File: src/rtl/instruction_fetch_pkg.sv
// -----------------------------------------------------------------------------
// instruction_fetch_pkg
// Shared definitions for the instruction fetch unit:
//   - fetch FSM state encoding (HALT exists only when FETCH_HALT_EN is defined)
//   - default ROM depth / program-counter width
//   - instruction word layout: op [7:6], rx [5:4], ry [3:2], [1:0] unused
//   - default program image used when the top is not given one
// Optional feature macro: FETCH_HALT_EN (adds the HALT state).
// -----------------------------------------------------------------------------
package instruction_fetch_pkg;

   localparam int ROM_DEPTH_DEF = 16;
   localparam int ADDR_W_DEF    = 4;

   typedef enum logic [2:0] {
      IDLE,
      WAIT_STEP,
      READ,
      PRESENT,
      WAIT_DONE,
      ADVANCE
`ifdef FETCH_HALT_EN
      , HALT
`endif
   } fetch_state_e;

   // Instruction word fields, MSB first.
   typedef struct packed {
      logic [1:0] op;
      logic [1:0] rx;
      logic [1:0] ry;
      logic [1:0] rsvd;
   } instr_t;

   // Default program image, word 0 in the least significant byte.
   localparam logic [8*ROM_DEPTH_DEF-1:0] ROM_INIT_DEF = {104'h0, 8'hC4, 8'h46, 8'h05};

endpackage

File: src/rtl/instruction_fetch_rom.sv
// -----------------------------------------------------------------------------
// instr_rom
// Synchronous-read instruction ROM, one-cycle read latency. The contents are
// the program image handed down as the INIT parameter (word i in
// INIT[8*i +: 8]).
// Ports:
//   Clock    in   read clock
//   rd_en_i  in   capture the addressed word on this edge
//   addr_i   in   word address
//   data_o   out  registered word, valid the cycle after rd_en_i
// -----------------------------------------------------------------------------
module instr_rom #(
   parameter int                     DEPTH  = 16,
   parameter int                     ADDR_W = 4,
   parameter logic [8*DEPTH-1:0]     INIT   = '0
) (
   input  logic              Clock,
   input  logic              rd_en_i,
   input  logic [ADDR_W-1:0] addr_i,
   output logic [7:0]        data_o
);

   logic [7:0] mem [DEPTH];
   logic [7:0] data_q;

   for (genvar g = 0; g < DEPTH; g++) begin : g_word
      assign mem[g] = INIT[8*g +: 8];
   end

   always_ff @(posedge Clock) begin
      if (rd_en_i) begin
         data_q <= mem[addr_i];
      end
   end

   assign data_o = data_q;

endmodule

File: src/rtl/instruction_fetch.sv
// -----------------------------------------------------------------------------
// instruction_fetch
// Fetches 8-bit instruction words from instr_rom and hands them to a
// downstream control circuit, either continuously (Run=1) or one word per
// Step button press (Run=0). A word is presented with isRomDone=0 until the
// consumer pulses Done.
// Ports:
//   Clock      in   single clock, all state on rising edge
//   Reset      in   asynchronous, active-low
//   Run        in   1 = auto-run, 0 = single-step (sampled in IDLE/ADVANCE)
//   Step       in   active-low pushbutton, asynchronous to Clock
//   Done       in   instruction retired (honoured only while presenting)
//   Opcode     out  current instruction word
//   isRomDone  out  active-low: 0 = Opcode valid and stable
//   Pc         out  address of the word on Opcode
//   Halted     out  program end reached (tied 0 unless FETCH_HALT_EN)
// Optional feature macro: FETCH_HALT_EN -- stop in HALT after the last word
// instead of wrapping Pc back to 0.
// -----------------------------------------------------------------------------
module instruction_fetch
   import instruction_fetch_pkg::*;
#(
   parameter int                       ROM_DEPTH = ROM_DEPTH_DEF,
   parameter int                       ADDR_W    = ADDR_W_DEF,
   parameter logic [8*ROM_DEPTH-1:0]   ROM_INIT  = ROM_INIT_DEF
) (
   input  logic              Clock,
   input  logic              Reset,
   input  logic              Run,
   input  logic              Step,
   input  logic              Done,
   output logic [7:0]        Opcode,
   output logic              isRomDone,
   output logic [ADDR_W-1:0] Pc,
   output logic              Halted
);

   localparam logic [ADDR_W-1:0] PC_LAST = ADDR_W'(ROM_DEPTH - 1);

   fetch_state_e      state_q;
   logic [ADDR_W-1:0] pc_q;
   logic [ADDR_W-1:0] pc_inc_d;
   instr_t            opcode_q;
   logic              rom_done_q;
   logic              step_s1_q;
   logic              step_s2_q;
   logic              step_last_q;
   logic              press_d;
   logic              rom_rd_en;
   logic [7:0]        rom_data;
`ifdef FETCH_HALT_EN
   logic              halted_q;
`endif

   // Step synchronizer plus one history flop. Everything idles at 1 (button
   // released) so reset never manufactures a press.
   always_ff @(posedge Clock or negedge Reset) begin
      if (!Reset) begin
         step_s1_q   <= 1'b1;
         step_s2_q   <= 1'b1;
         step_last_q <= 1'b1;
      end else begin
         step_s1_q   <= Step;
         step_s2_q   <= step_s1_q;
         step_last_q <= step_s2_q;
      end
   end

   // A press is the synchronized falling edge; holding the button is one press.
   assign press_d = step_last_q & ~step_s2_q;

   // Wrap explicitly so non-power-of-two depths still count modulo ROM_DEPTH.
   assign pc_inc_d = (pc_q == PC_LAST) ? '0 : pc_q + 1'b1;

   assign rom_rd_en = (state_q == READ);

   instr_rom #(
      .DEPTH  (ROM_DEPTH),
      .ADDR_W (ADDR_W),
      .INIT   (ROM_INIT)
   ) u_rom (
      .Clock   (Clock),
      .rd_en_i (rom_rd_en),
      .addr_i  (pc_q),
      .data_o  (rom_data)
   );

   // Fetch FSM. isRomDone is registered alongside the state so it is low for
   // exactly the WAIT_DONE cycles. Done and press are only looked at in the
   // states that consume them, which drops a press coinciding with Done.
   always_ff @(posedge Clock or negedge Reset) begin
      if (!Reset) begin
         state_q    <= IDLE;
         pc_q       <= '0;
         opcode_q   <= '0;
         rom_done_q <= 1'b1;
`ifdef FETCH_HALT_EN
         halted_q   <= 1'b0;
`endif
      end else begin
         case (state_q)
            IDLE: begin
               state_q <= Run ? READ : WAIT_STEP;
            end
            WAIT_STEP: begin
               if (press_d) begin
                  state_q <= READ;
               end
            end
            READ: begin
               state_q <= PRESENT;
            end
            PRESENT: begin
               opcode_q   <= instr_t'(rom_data);
               rom_done_q <= 1'b0;
               state_q    <= WAIT_DONE;
            end
            WAIT_DONE: begin
               if (Done) begin
                  rom_done_q <= 1'b1;
                  state_q    <= ADVANCE;
               end
            end
            ADVANCE: begin
`ifdef FETCH_HALT_EN
               if (pc_q == PC_LAST) begin
                  halted_q <= 1'b1;
                  state_q  <= HALT;
               end else
`endif
               begin
                  pc_q    <= pc_inc_d;
                  state_q <= Run ? READ : WAIT_STEP;
               end
            end
`ifdef FETCH_HALT_EN
            HALT: begin
               state_q <= HALT;
            end
`endif
            default: begin
               state_q <= IDLE;
            end
         endcase
      end
   end

   assign Opcode    = opcode_q;
   assign isRomDone = rom_done_q;
   assign Pc        = pc_q;
`ifdef FETCH_HALT_EN
   assign Halted    = halted_q;
`else
   assign Halted    = 1'b0;
`endif

endmodule
File: config.mk
export PLATFORM = asap7
export DESIGN_NAME = instruction_fetch
export DESIGN_NICKNAME = d
export VERILOG_FILES = /design/src/rtl/instruction_fetch_pkg.sv /design/src/rtl/instruction_fetch_rom.sv /design/src/rtl/instruction_fetch.sv
export SDC_FILE = /design/constraint.sdc
export NUM_CORES = 1
export LEC_CHECK = 0
export BUFFER_PORTS_ARGS = -buffer_cell BUFx2_ASAP7_75t_R
export CAP_MARGIN = 20
export CORE_MARGIN = 0.5
export CORE_UTILIZATION = 27
export CORNER = BC
export DETAILED_ROUTE_END_ITERATION = 10
export GPL_ROUTABILITY_DRIVEN = 0
export PLACE_DENSITY = 0.57
export SETUP_SLACK_MARGIN = 40.0
export SYNTH_ARGS = -nofsm -noshare
export SYNTH_HDL_FRONTEND = slang
export SYNTH_SLANG_ARGS = --single-unit
File: constraint.sdc
# times in ps, capacitances in fF
create_clock -name Clock -period 125 [get_ports Clock]
set_input_delay 12.5 -clock Clock [delete_from_list [all_inputs] [get_ports Clock]]
set_output_delay 12.5 -clock Clock [all_outputs]
set_load 2 [all_outputs]
==> metrics, run 1 <==
status=complete, but fails checks; failing checks=negative setup slack; mapped cell area=about 14 um^2; largest cells by area after synthesis=DFFASRHQNx1 42%, DFFHQNx1 10%, AND3x1 4.8%, INVx1 4.5%, AOI21x1 4.0%; Startpoint Class=flip-flop; Int Pwr=1100 uW; skew final=3.01 ps; Rel. slew slack=slightly below 90%; maximum number of pins on one net before global-route repair=13; post-synthesis average cell area=approximately 0.15 um^2; Sw Ratio=roughly a third; Logic pwr share=between 60% and 70%; Die Wd=between 8 and 9 um; area leader, netlist=DFFASRHQNx1; Worst Hold Class=input port to flip-flop; slowest cell on the critical path=DFFASRHQNx1; critical path endpoint category=flip-flop; share of cells above drive strength 1=47.9%; Sw Pwr=about 580 uW; CTS Buf Count=3; Starting Density=between 20 and 30%; Iteration-0 DRC Markers=3; crit path DAT=roughly 170 ps; WP data required=~150 ps; CTS clk-pin slew, worst paths=between 20 and 30 ps; crit path max fanout=4; Reg power frac=between 20% and 30%; GRT Total Usage=under 10%; post-layout util=~43%; RSZ-0062 raised after global routing=yes; CP Cell Sequence=BUFx3 -> AND4x1 -> NAND2x1 -> XNOR2x2; ANT nets after route=0; Max Freq=just under 7 GHz; Peak supply drop=~0.015 V; via density per instance=between 4 and 5; Final setup viols=19; Async S/R FF share, synth=approximately three quarters; clk sink count=21; I/O Buffers=14; final hold vios=0; maxcap violations=0; clock root cell=BUFx2; Final min period=about 140 ps; power share of the clock group=9.8%; DRC=0; WL final=about 240 um; # IOs=19; Avg WL per Cell=1.09 um; H-tree Lvls=1; Layout Cells excl Fill=approximately 220; area of the die=69.1 um^2; Syn-to-layout area delta=52.1%; core area=around 50 um^2; Power Density=about 76000 nW/um^2; drt first pass iters=2; vias in the first global route=slightly above 1000; sequential fraction of the synthesis area=between 50 and 60%; Yosys warning count=1; Yosys reg bits=21; total grt overflow=0; via count=approximately 1000; placed cells=~190; final net count=175; count of cell types in the netlist=26; worst slew pin tran=between 30 and 40 ps; WS Path Type=flip-flop to flip-flop; most common flop cell mapped by yosys=DFFASRHQNx1; dpl hpwl=166 um; Clock Path Buffers=2; Leak=0.0116 uW; CTS tree=built; final period utilization=116%; Synth top area share=42.0%; Inserted Diodes=0; first-pass GRT wire length=approximately 430 um; chip height=8.31 um; slowest stage delay, CP=approximately 56 ps; Register-to-Register Setup Slack=-19 ps; Site Rows=26; cell count after synthesis=98; latest clock arrival within the worst-skew pair=around 35 ps; worst setup margin=-19.5 ps; max-slew violation count=0
==> cell usage in the layout (no fill, tap or decap), drive strengths merged <==
cell type	n
AO32	1
OA21	4
OAI22	3
OR4	3
TIELO	4
AOI21	5
OAI21	2
NOR2	4
AND4	2
NAND2	4
OR3	1
TIEHI	16
BUF	62
AO21	6
DFFHQN	5
INV	17
DFFASRHQN	16
XOR2	1
XNOR2	4
OA211	1
AND3	8
==> metrics by stage <==
step	cell area, um^2	hold WS [ps]	setup TNS [ps]	total power, uW	worst slack (ps)
after floorplan	15.4	-13.3	-69.5	1070	-17.5
after global placement	18.3	13.7	-232	1230	-17.1
after detailed placement	18.3	13.6	-251	1240	-19.0
after CTS	21.3	3.16	-209	1620	-18.6
after global routing	22.0	3.74	-285	1730	-24.1
final	22.0	3.24	-207	1670	-19.5
==> cell families (layout without fill, tap and decap cells) <==
kind of cell              Yosys count  in the layout  share of synthesized area, %
AOI/OAI and AO/OA                  22             22                          16.8
xor gates and xnor gates            5              5                          5.66
buffers and inverters              26             79                          10.9
DFF                                21             21                          52.1
other                               2             20                         0.606
and+or+nand+nor                    22             22                          13.9
==> power by group through the flow <==
stage               clock network (uW)  registers [uW]  logic, uW
global route                       173             503       1060
detailed placement                   0             536        704
CTS                                168             495        953
finish                             164             495       1010
global placement                     0             533        700
floorplan                            0             498        568
==> metal layers <==
layer  global-route usage, %  part of all wire [%]  wire [um]
M2                      11.2                    42        101
M3                      10.2                    50        120
M4                      1.90                   6.6         16
M5                     0.832                  0.83          2
M6                         0                     0          0
M7                         0                     0          0
==> path summary, 6_finish.rpt <==
check                                 from           to  cells past startpoint
worst max-delay path            state_q[1]        Pc[2]                      4
worst min-delay path                   Run   state_q[1]                      4
worst max register to register  state_q[1]        Pc[2]                      4
worst min register to register   step_s1_q    step_s2_q                      1
max in group asynchronous            Reset   state_q[0]                      5
min in group asynchronous            Reset  step_last_q                      4
==> critical path: cells and delay by family, from the launching register on <==
kind | cells | cell delay, ps
buf+inv | 1 | 20
simple gates | 2 | 37
xor+xnor | 1 | 20
flops | 1 | 56
==> cell type report <==
cell class                      count  area [um^2]
Tie cell                           20        0.875
Clock buffer                        4        0.452
Multi-Input combinational cell     49         5.48
Fill cell                         262         28.8
Sequential cell                    21         7.52
Inverter                           17        0.875
Tap cell                           52         1.52
Timing Repair Buffer               58         5.23
==> registers in the layout (all words and copies together), names as in the netlist <==
signal        count
isRomDone         1
step_s2_q         1
u_rom.data_o      5
step_s1_q         1
step_last_q       1
Pc                4
state_q           3
Opcode            5
==> timing repair <==
action                     4_1_cts  5_1_grt
hold endpoints to repair        19        0
setup buffers                   16        6
hold buffers                     9        0
gates resized for setup         19        1
setup endpoints to repair       28       28
pin swaps                       17        2
==> cell usage after synthesis, types with 2 or more instances <==
library cell and n:
DFFASRHQNx1 16, INVx1 15, AND3x1 8, AO21x1 6, AOI21x1 5, BUFx2 5, DFFHQNx1 5, NAND2x1 4
NOR2x1 4, OA21x2 4, BUFx3 3, OAI22x1 3, OR4x1 3, XNOR2x2 3, AND4x1 2, OAI21x1 2
Power figures use the tool's default switching activity.
==> run 2, diff against run 1 <==
Settings changed: BUFFER_PORTS_ARGS -buffer_cell BUFx2_ASAP7_75t_R to -buffer_cell BUFx4_ASAP7_75t_R, PLACE_DENSITY 0.57 to 0.56, SYNTH_HIERARCHICAL set to 1, SYNTH_MINIMUM_KEEP_SIZE set to 0.
==> run 2 against run 1 <==
The flow still finishes with violations (negative setup slack). Core utilization decreased by 1.6 points. Global-route usage down 0.29 points. Non-clock buffer count rose by 8. Clock skew fell by 0.11 ps. Sequential share of layout area fell by 0.34 points. Clock power fell by 21%. Critical path type unchanged. Largest cell class unchanged. Largest power group unchanged. Highest routed layer unchanged.
==> metrics, run 2 <==
most common flop cell mapped by yosys=DFFASRHQNx1; vias in the first global route=1142 (+13%); crit path max fanout=8 (+4); FF-to-FF End=Opcode[0]; Yosys warning count=33 (+32); Startpoint Class=flip-flop; Avg WL per Cell=1.03 um (-5.5%); clk sink count=24 (+14%); commonest non-fill, non-tap cell in the layout=BUFx3; final hold vios=0 (unchanged); RSZ-0062 raised after global routing=yes; GRT Total Usage=4.69% (-0.29 points); reg2reg path depth=5 (+1); core area=61.3 um^2 (+21%); Hold Path Depth=4 (unchanged); Syn-to-layout area delta=52.3% (about the same); via count=1190 (+15%); count of cell types in the netlist=30 (+15%); maximum number of pins on one net before global-route repair=20 (+7); fillcell total=317 (+21%); Yosys reg bits=24 (+14%); slowest stage delay, CP=61 ps (+4 ps); Inserted Diodes=0 (unchanged); most used standard cell by instance count after synthesis=INVx1; Starting Density=27.3% (-1.1 points); status=complete, but fails checks; CTS tree=built; Power Density=70400 nW/um^2 (-7.6%); Site Rows=29 (+12%); worst setup margin=-22.7 ps (-3.22 ps); design area=25.5 um^2 (+16%); Max Freq=6.77 GHz (-2.2%); area of the die=78.9 um^2 (+14%); skew final=2.90 ps (-0.111 ps); largest cells by area after synthesis=DFFASRHQNx1 43%, DFFHQNx1 8.7%, INVx1 6.5%, AO21x1 5.2%, NOR2x1 4.7%; Async S/R FF share, synth=79.2% (+3.0 points); share of cells above drive strength 1=49.8% (+1.8 points); area leader, netlist=DFFASRHQNx1; Peak supply drop=0.0108 V (-26%); Layout Cells excl Fill=259 (+17%); Leak=0.0138 uW (+19%); Register-to-Register Setup Slack=-23 ps (-3 ps); Reg area=8.66 um^2 (+15%); CTS clk-pin slew, worst paths=32 ps (+6 ps); Final setup viols=24 (+5); latest clock arrival within the worst-skew pair=36 ps (+2 ps); crit path DAT=173 ps (+4 ps); Clock Path Buffers=2 (unchanged); post-synthesis average cell area=0.143 um^2 (-2.7%); placed cells=221 (+19%); critical hold path startpoint=Done; via density per instance=4.59 (-1.9%); CP Cell Sequence=BUFx6f -> NOR2x2 -> AND2x6 -> NOR2x1 -> AO21x1; RR Startpoint=state_q[1]; WP data required=151 ps (about the same); TNS Setup=-376 ps (-168 ps); dpl cell area=21.8 um^2 (+19%); multi-input combinational cell area=6.18 um^2 (+13%); Final min period=148 ps (+3.22 ps); worst slew pin tran=70.5 ps (+30.8 ps); WS Path Type=flip-flop to flip-flop; total grt overflow=0 (unchanged); mapped cell area=16.8 um^2 (+16%); sequential fraction of the synthesis area=51.7% (-0.47 points); maxcap violations=0 (unchanged); chip height=8.88 um (+6.8%); number of flip-flops in the largest register=8; drt first pass iters=2 (unchanged); final net count=207 (+18%); most frequent cells in the layout=39 x BUFx3, 20 x INVx1, 19 x DFFASRHQNx1, 19 x TIEHIx1; final period utilization=118% (+2.6 points); Die Wd=8.88 um (+6.8%); H-tree Lvls=1 (unchanged); CTS Buf Count=3 (unchanged); I/O Buffers=17 (+3); WL final=267 um (+11%); Iteration-0 DRC Markers=18 (+15); clock root cell=BUFx2; list of most frequent post-synthesis cells=25 x INVx1, 19 x DFFASRHQNx1, 10 x AO21x1, 9 x NOR2x1; Rel. slew slack=78.0% (-9.6 points); dpl hpwl=183 um (+10%); Worst Hold Class=input port to flip-flop; max-slew violation count=0 (unchanged); critical path endpoint category=flip-flop; hold path endpoint=isRomDone; ANT nets after route=0 (unchanged); first-pass GRT wire length=468 um (+7.8%); failing checks=negative setup slack; slowest cell on the critical path=DFFASRHQNx1; # IOs=19 (unchanged); cell count after synthesis=117 (+19%); DRC=0 (unchanged); Synth top area share=43.0% (+0.94 points)
[run 2: changes by cell type after synthesis, moves of 4 or more]
cell	delta
NOR2x1	+5
AO21x1	+4
AOI21x1	-5
INVx1	+10
[run 2: through the flow]
stage	total power [uW]	worst slack [ps]	hold WS, ps	util, %
3_5_place_dp	1400	-19.6	18.8	35.5
2_1_floorplan	1140	-17.9	-13.3	-
6_report	1800	-22.7	3.58	41.6
5_1_grt	1870	-26.9	2.93	41.6
3_3_place_gp	1390	-17.5	18.7	35.5
4_1_cts	1730	-22.5	0.00243	40.3
[run 2: kinds of logic after synthesis]
group           share of synthesized area (%)
flops                                    51.7
simple gates                             16.4
xor+xnor                                 5.04
other cells                             0.783
compound gates                           13.6
buf+inv                                  12.5
[run 2: metal layers]
metal / track usage, % / share of wire, % / wire length, um / vias to the layer above
M3: 9.99 / 51 / 135 / 48
M1: - / - / - / 502
M4: 1.80 / 6.7 / 18 / 9
M2: 10.1 / 41 / 109 / 631
M6: 0 / 0 / 0 / 0
M5: 0.829 / 1.5 / 4 / 0
M7: 0 / 0 / 0 / -
[run 2: layout make-up]
class                   instances  share of cell area, %
flip-flops and latches         24                   33.9
repair buffers                 66                   25.0
multi-input cells              57                   24.2
well taps                      58                   6.62
inverters                      27                   5.20
tie cells                      23                   3.94
clock buffers                   3                  0.857
clock inverters                 1                  0.286
[run 2: how the worst max path moves through the flow]
stage	start	end	slack (ps)	depth (start not counted)
finish	state_q[1]	Opcode[0]	-23	5
floorplan	state_q[1]	u_rom/data_o[1]	-18	5
global placement	state_q[1]	Opcode[6]	-17	4
CTS	Pc[0]	Pc[3]	-22	4
detailed placement	state_q[1]	Opcode[6]	-20	4
global route	state_q[1]	Opcode[0]	-27	5
[run 2: what timing repair did]
action / CTS / global route
gates cloned: 2 / 0
setup buffers: 18 / 8
hold buffers: 5 / 1
pin swaps: 3 / 1
gates resized for setup: 22 / 2
endpoints found under the hold margin: 20 / 1
setup endpoints to repair: 34 / 34
[run 2: critical path, delay by kind of cell, from the launching register on]
| family | cells | cell delay, ps |
|---|---|---|
| flip-flops | 1 | 61 |
| buffers and inverters | 1 | 20 |
| AND/OR/NAND/NOR | 3 | 40 |
| AO/OA/AOI/OAI | 1 | 12 |
[run 2: power by group]
part | internal [uW] | switching (uW) | leakage (uW)
logic | 689 | 456 | 0.0106
clock network | 37.7 | 92.3 | 0.000179
registers | 450 | 72.8 | 0.00294
